`config.mk`:
```
export PLATFORM = ihp-sg13g2
export DESIGN_NAME = axi_write_channel_gen
export DESIGN_NICKNAME = d
export VERILOG_FILES = /design/src/rtl/axi_write_channel_gen.sv
export SDC_FILE = /design/constraint.sdc
export NUM_CORES = 1
export LEC_CHECK = 0
export BUFFER_PORTS_ARGS = -buffer_cell sg13g2_buf_1
export CELL_PAD_IN_SITES_DETAIL_PLACEMENT = 1
export CELL_PAD_IN_SITES_GLOBAL_PLACEMENT = 2
export CORE_MARGIN = 25
export CORE_UTILIZATION = 43
export DETAILED_ROUTE_END_ITERATION = 8
export PLACE_DENSITY = 0.94
export SLEW_MARGIN = 20
export SYNTH_ARGS = -nofsm -noshare
export SYNTH_HDL_FRONTEND = slang
export SYNTH_SLANG_ARGS = --single-unit
```
`constraint.sdc`:
```
create_clock -name clk -period 2.7 [get_ports clk]
set_clock_uncertainty 0.15 [all_clocks]
set_input_delay 0.54 -clock clk [delete_from_list [all_inputs] [get_ports clk]]
set_output_delay 0.54 -clock clk [all_outputs]
set_load 0.02 [all_outputs]
```
`src/rtl/axi_write_channel_gen.sv`:
```
// AXI write-channel master engine.
// Local commands are queued in a small descriptor ring. Four wrapping pointers
// track each burst through the AW issue, W streaming and B collection phases.
// W data passes through combinationally. wlast is generated from a beat counter.
// B responses are matched in order against the stored IDs.
module axi_write_channel_gen #(
    parameter int AW      = 32,
    parameter int DW      = 64,
    parameter int IDW     = 4,
    parameter int MAX_OUT = 4
) (
    input  logic                         clk,
    input  logic                         resetn,

    input  logic                         cmd_valid,
    output logic                         cmd_ready,
    input  logic [AW-1:0]                cmd_addr,
    input  logic [7:0]                   cmd_len,
    input  logic [2:0]                   cmd_size,
    input  logic [1:0]                   cmd_burst,
    input  logic [IDW-1:0]               cmd_id,

    input  logic [DW-1:0]                wdata_in,
    input  logic [DW/8-1:0]              wstrb_in,
    input  logic                         wvalid_in,
    output logic                         wready_out,

    output logic [IDW-1:0]               m_axi_awid,
    output logic [AW-1:0]                m_axi_awaddr,
    output logic [7:0]                   m_axi_awlen,
    output logic [2:0]                   m_axi_awsize,
    output logic [1:0]                   m_axi_awburst,
    output logic                         m_axi_awvalid,
    input  logic                         m_axi_awready,

    output logic [DW-1:0]                m_axi_wdata,
    output logic [DW/8-1:0]              m_axi_wstrb,
    output logic                         m_axi_wlast,
    output logic                         m_axi_wvalid,
    input  logic                         m_axi_wready,

    input  logic [IDW-1:0]               m_axi_bid,
    input  logic [1:0]                   m_axi_bresp,
    input  logic                         m_axi_bvalid,
    output logic                         m_axi_bready,

    output logic                         done_valid,
    output logic [IDW-1:0]               done_id,
    output logic [1:0]                   done_resp,

    output logic                         err_sticky,
    input  logic                         err_clr,
    output logic [$clog2(MAX_OUT):0]     outstanding
);

    localparam int IW = $clog2(MAX_OUT);
    localparam int PW = IW + 1;
    localparam logic [PW-1:0] PTR_ONE = PW'(1);
    localparam logic [PW-1:0] MAX_CNT = PW'(MAX_OUT);

    // Descriptor ring storage (data only, never reset)
    logic [AW-1:0]  addr_mem  [MAX_OUT];
    logic [7:0]     len_mem   [MAX_OUT];
    logic [2:0]     size_mem  [MAX_OUT];
    logic [1:0]     burst_mem [MAX_OUT];
    logic [IDW-1:0] id_mem    [MAX_OUT];

    logic [PW-1:0]  wr_ptr;
    logic [PW-1:0]  aw_ptr;
    logic [PW-1:0]  w_ptr;
    logic [PW-1:0]  b_ptr;
    logic [7:0]     beat;
    logic [PW-1:0]  occ;

    logic           cmd_hs;
    logic           aw_hs;
    logic           w_hs;
    logic           wlast_hs;
    logic           b_hs;
    logic           w_active;
    logic           b_err;

    logic           done_vld_p1;
    logic [IDW-1:0] done_id_p1;
    logic [1:0]     done_resp_p1;
    logic           err_q;

    // Occupancy and handshake decode
    always_comb begin
        occ           = wr_ptr - b_ptr;
        cmd_ready     = (occ < MAX_CNT);
        cmd_hs        = cmd_valid & cmd_ready;

        m_axi_awvalid = (aw_ptr != wr_ptr);
        m_axi_awid    = id_mem[aw_ptr[IW-1:0]];
        m_axi_awaddr  = addr_mem[aw_ptr[IW-1:0]];
        m_axi_awlen   = len_mem[aw_ptr[IW-1:0]];
        m_axi_awsize  = size_mem[aw_ptr[IW-1:0]];
        m_axi_awburst = burst_mem[aw_ptr[IW-1:0]];
        aw_hs         = m_axi_awvalid & m_axi_awready;

        // A burst may only stream data once its address has been accepted
        w_active      = (w_ptr != aw_ptr);
        m_axi_wvalid  = wvalid_in & w_active;
        wready_out    = m_axi_wready & w_active;
        m_axi_wdata   = wdata_in;
        m_axi_wstrb   = wstrb_in;
        m_axi_wlast   = w_active & (beat == len_mem[w_ptr[IW-1:0]]);
        w_hs          = m_axi_wvalid & m_axi_wready;
        wlast_hs      = w_hs & m_axi_wlast;

        m_axi_bready  = (b_ptr != w_ptr);
        b_hs          = m_axi_bvalid & m_axi_bready;
        b_err         = b_hs & (m_axi_bresp[1] | (m_axi_bid != id_mem[b_ptr[IW-1:0]]));

        outstanding   = occ;
    end

    // Capture an accepted descriptor into the ring slot at wr_ptr
    always_ff @(posedge clk) begin
        if (cmd_hs) begin
            addr_mem[wr_ptr[IW-1:0]]  <= cmd_addr;
            len_mem[wr_ptr[IW-1:0]]   <= cmd_len;
            size_mem[wr_ptr[IW-1:0]]  <= cmd_size;
            burst_mem[wr_ptr[IW-1:0]] <= cmd_burst;
            id_mem[wr_ptr[IW-1:0]]    <= cmd_id;
        end
    end

    // Ring pointers and the per-burst beat counter
    always_ff @(posedge clk or negedge resetn) begin
        if (!resetn) begin
            wr_ptr <= '0;
            aw_ptr <= '0;
            w_ptr  <= '0;
            b_ptr  <= '0;
            beat   <= '0;
        end else begin
            if (cmd_hs) wr_ptr <= wr_ptr + PTR_ONE;
            if (aw_hs)  aw_ptr <= aw_ptr + PTR_ONE;
            if (b_hs)   b_ptr  <= b_ptr + PTR_ONE;
            if (wlast_hs) begin
                beat  <= '0;
                w_ptr <= w_ptr + PTR_ONE;
            end else if (w_hs) begin
                beat  <= beat + 8'd1;
            end
        end
    end

    // Completion valid and sticky error flag; a new error beats a clear
    always_ff @(posedge clk or negedge resetn) begin
        if (!resetn) begin
            done_vld_p1 <= 1'b0;
            err_q       <= 1'b0;
        end else begin
            done_vld_p1 <= b_hs;
            if (b_err)        err_q <= 1'b1;
            else if (err_clr) err_q <= 1'b0;
        end
    end

    // Completion payload, qualified by done_vld_p1
    always_ff @(posedge clk) begin
        if (b_hs) begin
            done_id_p1   <= id_mem[b_ptr[IW-1:0]];
            done_resp_p1 <= m_axi_bresp;
        end
    end

    assign done_valid = done_vld_p1;
    assign done_id    = done_id_p1;
    assign done_resp  = done_resp_p1;
    assign err_sticky = err_q;

endmodule
```
Word-level counts from Yosys, hierarchy flattened:

Memory sizes are Yosys's and may differ from the RTL's.
Index checks and enable logic that the tools add are counted.

* register bits after elaboration: 28
* bits in writable memories: 196
* logic and storage cells: 44
* memories: 5

Memories
* addr_mem: words 4, bits a word 32, read ports 1, clocked after Yosys merged registers in 0, wr ports 1, line 62 `logic [AW-1:0] addr_mem [MAX_OUT];`
* len_mem: words 4, bits a word 8, read ports 2, clocked after Yosys merged registers in 0, wr ports 1, line 63 `logic [7:0] len_mem [MAX_OUT];`
* id_mem: words 4, bits a word 4, read ports 2, clocked after Yosys merged registers in 0, wr ports 1, line 66 `logic [IDW-1:0] id_mem [MAX_OUT];`
* size_mem: words 4, bits a word 3, read ports 1, clocked after Yosys merged registers in 0, wr ports 1, line 64 `logic [2:0] size_mem [MAX_OUT];`
* burst_mem: words 4, bits a word 2, read ports 1, clocked after Yosys merged registers in 0, wr ports 1, line 65 `logic [1:0] burst_mem [MAX_OUT];`

* $add $sub $neg: 6
* $lt $le $gt $ge: 1
* equality and inequality tests: 5
* muxes and demuxes: 6
* bitwise logic cells: 10
* reduce and logical (&&, ||, !) cells: 2

Operators by type and width (number)
* two-way mux 8 bit: 2
* adder 3 x 1 -> 3 bit, second input constant: 4
* AND 1 bit: 9
* inequality test 3 bit: 3
* adder 8 x 1 -> 8 bit, second input constant: 1
* equality test 8 bit: 1
* two-way mux 1 bit: 4
* inequality test 4 bit: 1
* nonzero test 2 bit: 2
* < comparator 3 bit, second input constant: 1
* subtractor 3 bit: 1
* OR 1 bit: 1

Logic depth before layout (Yosys ltp):

Gate-level depths: netlist of the first run.

* depth in word-level cells: 5
* gate-level depth with buffers: 11
* mapped depth without buffers: 6

Worst setup path after synthesis of the first run:

Ideal clock, no wire load.

* path type: register to output
* start point: reg w_ptr[0]
* end point: out m_axi_wlast
* arrival time: 1.112 ns
* required time: 2.010 ns
* setup slack: 0.898 ns
* cell stages (with the launch flop): 9
* path through: dfrbpq_1 buf_8 buf_8 mux2_1 xnor2_1 nand4_1 mux2_1 buf_2 nor2_1

* word-level cells in the longest chain between the ends: 3
* elaborated cells on any way between the ends: 4
* those cells by class: eq/ne: 2; bitwise: 1; memory: 1

RTL lines
* start, declared: line 70 `logic [PW-1:0] w_ptr;`
* start signal, assigned: line 144 `w_ptr <= w_ptr + PTR_ONE;`
* memory read (4 x 8 bit)
* equality test 8 bit: line 108 `m_axi_wlast = w_active & (beat == len_mem[w_ptr[IW-1:0]]);`
* AND 1 bit *: line 108
* end, declared: line 38 `output logic m_axi_wlast,`

Mark *: on every way between the ends. The rest lies on a longest branch, timed or not.

Worst setup path after layout of the first run:

Ends and elaborated chain as after synthesis.

==> results of run 1 <==
-- critical path, cell delays in order (launching register included) --
cell,delay [ps]
dfrbpq_1,270
buf_1,250
mux2_1,220
mux2_1,140
a221oi_1,180
nand2_1,140
nor2_1,80
buf_1,140
-- cell families after synthesis --
| kind of cell | synth area share |
|---|---|
| buffers and inverters | 0.0690 |
| other | 0.000366 |
| flip-flops | 0.554 |
| XOR/XNOR | 0.0293 |
| multiplexers | 0.308 |
| AND/OR/NAND/NOR | 0.0278 |
| AO/OA/AOI/OAI | 0.0115 |
-- through the flow --
step,worst slack [ps],std cells,cell area [um^2],power (uW),hold slack [ps]
3_3_place_gp,612,1023,21400,12700,128
4_1_cts,250,1056,22800,15500,137
2_1_floorplan,898,956,21300,11600,135
5_1_grt,138,1056,22800,16000,174
6_report,282,1056,22800,15300,137
3_5_place_dp,533,1023,21400,12900,129
-- Yosys cell counts, types with 3 or more instances --
master      n  area share
buf_16      4      0.0092
o21ai_1    22       0.010
mux2_2      9      0.0091
nand4_1     5      0.0027
or2_1       3      0.0014
buf_2       9      0.0041
buf_8      13       0.015
nand3_1    11      0.0050
nand2_1    12      0.0044
inv_1       4      0.0011
mux2_1    211        0.19
xor2_1      8      0.0059
dfrbpq_1  224        0.55
nor3_1      7      0.0032
buf_4       5      0.0037
xnor2_1    32       0.023
and2_1      5      0.0023
nand2b_1    5      0.0023
buf_1      97       0.036
mux4_1     55        0.11
-- worst paths after layout --
kind / from / to / depth (start not counted) / slack [ps]
setup / recovery: w_ptr[0] / m_axi_wlast / 7 / 280
hold / removal: err_sticky / err_sticky / 2 / 140
setup reg to reg: wr_ptr[1] / addr_mem[0][2] / 9 / 510
hold reg to reg: err_sticky / err_sticky / 2 / 140
max in group asynchronous: resetn / aw_ptr[0] / 2 / 1640
min in group asynchronous: resetn / err_sticky / 1 / 460
-- sequential cells by signal, indices dropped and copies added (netlist names) --
register and flops:
w_ptr 3, done_valid 1, size_mem 12, done_id 4, done_resp 2, addr_mem 128
wr_ptr 3, beat 8, burst_mem 8, aw_ptr 3, len_mem 32, b_ptr 3
err_sticky 1, id_mem 16
-- report_power, final --
part	switching, uW	internal, uW
Sequential	700	6790
Clock	926	1630
Combinational	2340	2880
Total	3970	11300
-- metal layers --
layer   global-route usage  wire, um  up-vias
Metal5                   0         0        -
Metal3               0.113     16800       36
Metal1                   -         -     3293
Metal2               0.157     18900     2859
Metal4            0.000993        93        0
-- cell type report --
type,instances,share of cell area
Inverter,4,0.000956
Timing Repair Buffer,195,0.0642
Sequential cell,224,0.482
Multi-Input combinational cell,398,0.328
Clock buffer,33,0.0609
Tie cell,202,0.0644
-- layout by cell type, fill, tap and decap left out --
cell,synthesis,final
dfrbpq_1,224,224
mux2_1,211,211
tiehi,1,202
buf_1,97,183
mux4_1,55,55
xnor2_1,32,32
buf_16,4,28
o21ai_1,22,22
nand2_1,12,12
nand3_1,11,11
mux2_2,9,9
buf_2,9,9
xor2_1,8,8
nor3_1,7,7
buf_8,13,6
and2_1,5,5
nand2b_1,5,5
nand4_1,5,5
inv_1,4,4
or2_1,3,3
nor2_1,2,2
nand2b_2,2,2
nor4_1,2,2
buf_4,5,2
a221oi_1,1,1
nor2b_1,1,1
a21oi_2,1,1
nor3_2,1,1
and3_1,1,1
nor2_2,1,1
and4_1,1,1
==> flow_metrics.tcl, run 1 <==
set metrics [dict create \
    ios 273 \
    drt-total-wl_um 35800 \
    worstPathArrival_ps 1730 \
    grt_usage 0.0669 \
    row_count 56 \
    cts_max_level 2 \
    fin_crit_sh 0.896 \
    required_ps 2010 \
    synthCells 755 \
    synth.cell_area_um2 19800 \
    ys_seq_area_frac 0.554 \
    antenna_cells 0 \
    grt_start_max_net_pins 9 \
    status "complete, no violations" \
    vias 6188 \
    drv_fanout 0 \
    die_h_um 265 \
    synth_seq_cells 224 \
    ys_warn_count 1 \
    fin_util 0.503 \
    hold_viol_final 0 \
    viasPerCell 5.86 \
    drtPass1Iterations 4 \
    start_kind "flop" \
    cts_tree "done" \
    end_kind "output pin" \
    clock-sinks 224 \
    setup_viol 0 \
    post-route-drc-count 0 \
    taps 0 \
    synth_cell_type_count 31 \
    tightest_slew_ps 442 \
    slew_headroom 0.824 \
    cap_violations 0 \
    power_leakage_uw 1.47 \
    cts-buffers-inserted 33 \
    setup.worst_path.class "flop to output pin" \
    multi_input_area_um2 7460 \
    grt-ovfl-total 0 \
    avgSynthCellArea_um2 26.2 \
    p_per_area_nw_per_um2 671 \
    grt_pass1_vias 7220 \
    area.growth.synth_to_final_pct 15.0 \
    dpl.hpwl_um 27900 \
    path_max_fanout 8 \
    cts_root_buf "buf_8" \
    ir_worst_vdd_mv 11.0 \
    wl_per_cell_um 33.9 \
    antenna_found_initial 0 \
    clk_pin_slew_ps 30 \
    fin_nets 1193 \
    drv_slew 0 \
    drive_gt1_frac 0.0559 \
    nFillCells 2739 \
    ys.flop_type "dfrbpq_1" \
    core_um2 45300 \
    fmax_mhz 414 \
    final-seq-area_um2 11000 \
    fin_crit_ps 2420 \
    dieArea_um2 70000 \
    clk_latency_ps 300 \
    drt_iter0_drc 194 \
    hold_class "flop to flop" \
    cts_resized 0 \
    grt_first_pass_wirelength_um 54000 \
    portBuffers 128 \
    die_width_um 265 \
    hold_buffers 0 \
    tns_ps 0 \
    cts_setup_buffers 0 \
    place.gp.congestion 0.529 \
    ant_nets 0 \
    clockBufferDepth 3 \
    start_util 0.437 \
    rsz0062_at_grt "false" \
]
Power figures use the tool's default switching activity.
==> inputs of run 2 (changes only) <==
CELL_PAD_IN_SITES_DETAIL_PLACEMENT = 0   (was 1)
CELL_PAD_IN_SITES_GLOBAL_PLACEMENT = 1   (was 2)
CORE_UTILIZATION = 50   (was 43)
CTS_BUF_LIST = sg13g2_buf_4   (was unset)
==> flow_metrics.tcl, run 2 (same netlist as run 1, synthesis figures left out) <==
set metrics [dict create \
    drt_iter0_drc 221 \
    dieArea_um2 62000 \
    die_width_um 249 \
    drv_fanout 0 \
    cts_max_level 3 \
    reg2reg_depth 9 \
    fmax_mhz 406 \
    setup.worst_path.class "flop to output pin" \
    viasPerCell 5.79 \
    final-seq-area_um2 11000 \
    grt_first_pass_wirelength_um 50700 \
    power_leakage_uw 1.19 \
    ios 273 \
    grt_pass1_vias 6924 \
    cap_violations 0 \
    clockBufferDepth 3 \
    end_kind "output pin" \
    place.gp.congestion 0.536 \
    finalInstanceArea_um2 22200 \
    critPathSlowestCell "dfrbpq_2" \
    r2r_slack_ps 510 \
    cts_tree "done" \
    dp.cells 1022 \
    worstPathArrival_ps 1770 \
    post-route-drc-count 0 \
    antenna_cells 0 \
    core_um2 39000 \
    drt-total-wl_um 33800 \
    stdcell_count 1090 \
    start_kind "flop" \
    taps 0 \
    placed_area_um2 21400 \
    drv_slew 0 \
    largest_reg_flops 128 \
    regToRegEndpoint "addr_mem[0][30]" \
    required_ps 2010 \
    path_max_fanout 8 \
    rsz0062_at_grt "false" \
    tns_ps 0 \
    fin_crit_ps 2460 \
    nFillCells 1947 \
    final_cell_mix "dfrbpq_1 (223), mux2_1 (211), tiehi (202)" \
    clk_latency_ps 390 \
    ant_nets 0 \
    cpPeakStageDelay_ps 270 \
    drive_gt1_frac 0.0734 \
    die_h_um 249 \
    setup_viol 0 \
    hold_class "flop to flop" \
    grt-ovfl-total 0 \
    start_util 0.508 \
    r2r-start "wr_ptr[1]" \
    cts-buffers-inserted 49 \
    hold_viol_final 0 \
    antenna_found_initial 0 \
    portBuffers 128 \
    hp-start "err_sticky" \
    status "complete, no violations" \
    vias 6312 \
    min_path_cells 2 \
    fin_crit_sh 0.912 \
    cts_root_buf "buf_4" \
    final_common_cell "dfrbpq_1" \
    p_per_area_nw_per_um2 635 \
    area.growth.synth_to_final_pct 12.1 \
    tightest_slew_ps 428 \
    total_power_uw 14100 \
    hold_end "err_sticky" \
    row_count 52 \
    worstPathCellList "buf_4, buf_1, mux2_1, xnor2_1, nand4_1, mux2_1, nor2_1, buf_1" \
    clock-sinks 224 \
    worst-path-buf-inv 3 \
    drtPass1Iterations 4 \
    slew_headroom 0.829 \
    clk_pin_slew_ps 50 \
    wl_per_cell_um 31.0 \
    grt_start_max_net_pins 9 \
    crit_family "buffers and inverters" \
    fin_nets 1208 \
    dpl.hpwl_um 26200 \
    multi_input_area_um2 7460 \
    grt_usage 0.0708 \
    ir_worst_vdd_mv 6.19 \
]
[run 2: cell types whose count changed in the layout (fill, tap and decap cells not counted)]
cell	change
inv_4	+2
dfrbpq_2	+1
dfrbpq_1	-1
buf_4	+49
inv_2	+2
buf_1	-1
buf_8	-5
inv_1	+15
buf_16	-28
[run 2: cell type report]
type,count,share of cell area
repair buffers,194,0.0655
clock buffers,49,0.0320
tie cells,202,0.0660
multi-input cells,398,0.336
inverters,4,0.000980
flip-flops and latches,224,0.494
clock inverters,19,0.00531
[run 2: routing by layer]
layer / track usage / vias up / wire, um
Metal3: 0.119 / 76 / 15700
Metal5: 0 / - / 0
Metal2: 0.168 / 2894 / 17700
Metal1: - / 3342 / -
Metal4: 0.00119 / 0 / 398
[run 2: through the flow]
step	utilization	hold WS (ps)	setup slack [ps]
after floorplan	-	135	898
after global routing	0.570	157	82.3
final	0.570	143	237
after global placement	0.549	129	588
after detailed placement	0.549	129	485
after CTS	0.570	143	103
[run 2: worst reg2reg max path: cells and delay by family (launching register included)]
family | cells | stage delay, ps
compound gates | 1 | 80
xor+xnor | 1 | 200
buf+inv | 3 | 590
flops | 1 | 190
mux | 1 | 210
simple gates | 3 | 620
[run 2: worst max-delay path by stage]
| stage | cells after the start | to | startpoint | slack (ps) |
|---|---|---|---|---|
| finish | 8 | m_axi_wlast | w_ptr[0] | 240 |
| global route | 8 | m_axi_wlast | w_ptr[0] | 80 |
| CTS | 8 | m_axi_wlast | w_ptr[0] | 100 |
| detailed placement | 9 | addr_mem[0][30] | wr_ptr[1] | 480 |
| global placement | 8 | m_axi_wlast | w_ptr[0] | 590 |
| floorplan | 8 | m_axi_wlast | w_ptr[0] | 900 |
[run 2: report_power, final]
| part | switching [uW] | internal (uW) |
|---|---|---|
| combinational | 2260 | 2880 |
| sequential | 708 | 6770 |
| clock | 795 | 694 |
| total | 3760 | 10300 |
[run 2: timing repair]
action | in CTS | in global routing
setup buffers | 0 | 0
hold buffers | 0 | 0
gates resized for setup | 0 | 1
setup endpoints to repair | 0 | 1
==> inputs of run 3 (changes only) <==
CELL_PAD_IN_SITES_DETAIL_PLACEMENT = unset   (was 0)
CELL_PAD_IN_SITES_GLOBAL_PLACEMENT = unset   (was 1)
CORE_UTILIZATION = 54   (was 50)
PLACE_DENSITY = 0.87   (was 0.94)
==> flow_metrics.tcl, run 3 (same netlist as run 1, synthesis figures left out) <==
set metrics [dict create \
    final_common_cell "dfrbpq_1" \
    highest_layer "Metal5" \
    drtPass1Iterations 4 \
    die_h_um 242 \
    rsz0062_at_grt "false" \
    taps 0 \
    clock-sinks 224 \
    clk_latency_ps 370 \
    start_util 0.549 \
    dieArea_um2 58300 \
    antenna_found_initial 0 \
    drt-total-wl_um 34800 \
    drive_gt1_frac 0.0769 \
    power_leakage_uw 1.00 \
    worstPathArrival_ps 1770 \
    status "complete, no violations" \
    core_um2 36100 \
    drv_fanout 0 \
    clockBufferDepth 3 \
    tightest_slew_ps 523 \
    setup_viol 0 \
    cap_violations 0 \
    fin_crit_ps 2460 \
    post-route-drc-count 0 \
    viasPerCell 5.71 \
    start_kind "flop" \
    cts_root_buf "buf_4" \
    portBuffers 128 \
    wl_metal4_um 604 \
    grt_pass1_vias 7054 \
    fin_nets 1206 \
    hold_viol_final 0 \
    hp-start "w_ptr[2]" \
    vias 6245 \
    r2r_slack_ps 620 \
    tns_ps 0 \
    fmax_mhz 407 \
    place.gp.congestion 0.538 \
    area.growth.synth_to_final_pct 12.2 \
    slew_headroom 0.792 \
    final_cell_mix "dfrbpq_1 (223), mux2_1 (211), tiehi (202)" \
    clk_pin_slew_ps 50 \
    antenna_cells 0 \
    grt_first_pass_wirelength_um 52700 \
    cts_setup_buffers 0 \
    row_count 50 \
    cts_max_level 3 \
    fin_util 0.616 \
    drv_slew 0 \
    cts-buffers-inserted 48 \
    hold_class "flop to flop" \
    wl_metal3_um 15500 \
    p_per_area_nw_per_um2 636 \
    cts_tree "done" \
    ios 273 \
    reg2reg_depth 9 \
    required_ps 2010 \
    grt_usage 0.0789 \
    die_width_um 242 \
    end_kind "output pin" \
    min_path_cells 1 \
    setup.worst_path.class "flop to output pin" \
    path_max_fanout 8 \
    wl_metal2_um 18600 \
    ant_nets 0 \
    ir_worst_vdd_mv 5.98 \
    dpl.hpwl_um 27600 \
    regToRegEndpoint "addr_mem[0][19]" \
    drt_iter0_drc 290 \
    hold_end "w_ptr[2]" \
    fin_crit_sh 0.911 \
    grt-ovfl-total 0 \
    largest_reg_flops 128 \
    r2r-start "wr_ptr[1]" \
    grt_start_max_net_pins 9 \
    wl_per_cell_um 31.8 \
]
## run 3: cell count changes in the layout (fill, tap and decap cells not counted), sizes merged
cell,change
buf,-1
inv,+4
## run 3: critical path: stages, from the launching register on
cell and delay [ps]:
dfrbpq_2 260, buf_2 180, buf_1 150, mux2_1 180
xnor2_1 70, nand4_1 100, mux2_1 210, nor2_1 90
buf_1 140
## run 3: how the worst max path moves through the flow
stage	cells past startpoint	end	start
global route	8	m_axi_wlast	w_ptr[0]
finish	8	m_axi_wlast	w_ptr[0]
CTS	8	m_axi_wlast	w_ptr[0]
detailed placement	8	m_axi_wlast	w_ptr[0]
floorplan	8	m_axi_wlast	w_ptr[0]
global placement	7	m_axi_wlast	w_ptr[0]
## run 3: cell type report
type,count,area (um^2)
fillers,1742,13900
flip-flops and latches,224,11000
multi-input cells,398,7460
tie cells,202,1470
repair buffers,193,1440
clock buffers,49,711
clock inverters,23,147
inverters,4,21.8
## run 3: metrics by stage
step / area [um^2] / hold WS [ps] / setup WS (ps) / std cells / power, uW
after floorplan: 21300 / 135 / 898 / 956 / 11600
after global placement: 21400 / 128 / 588 / 1021 / 12600
after detailed placement: 21400 / 133 / 539 / 1021 / 12800
after CTS: 22200 / 166 / 120 / 1093 / 14300
after global routing: 22200 / 174 / 94.6 / 1093 / 14900
final: 22200 / 169 / 241 / 1093 / 14100
## run 3: power breakdown
part           internal [uW]  total [uW]  switching, uW
registers               6770        7470            706
logic                   2870        5160           2290
clock network            702        1500            794
total                  10300       14100           3790
## run 3: layer usage
layer	vias up	GRT usage
Metal1	3350	-
Metal3	79	0.127
Metal4	6	0.00231
Metal5	-	0.000714
Metal2	2810	0.192
## run 3: what timing repair did
action | CTS | global route
endpoints found under the setup margin | 0 | 1
gates resized for setup | 0 | 1
hold buffers | 0 | 0
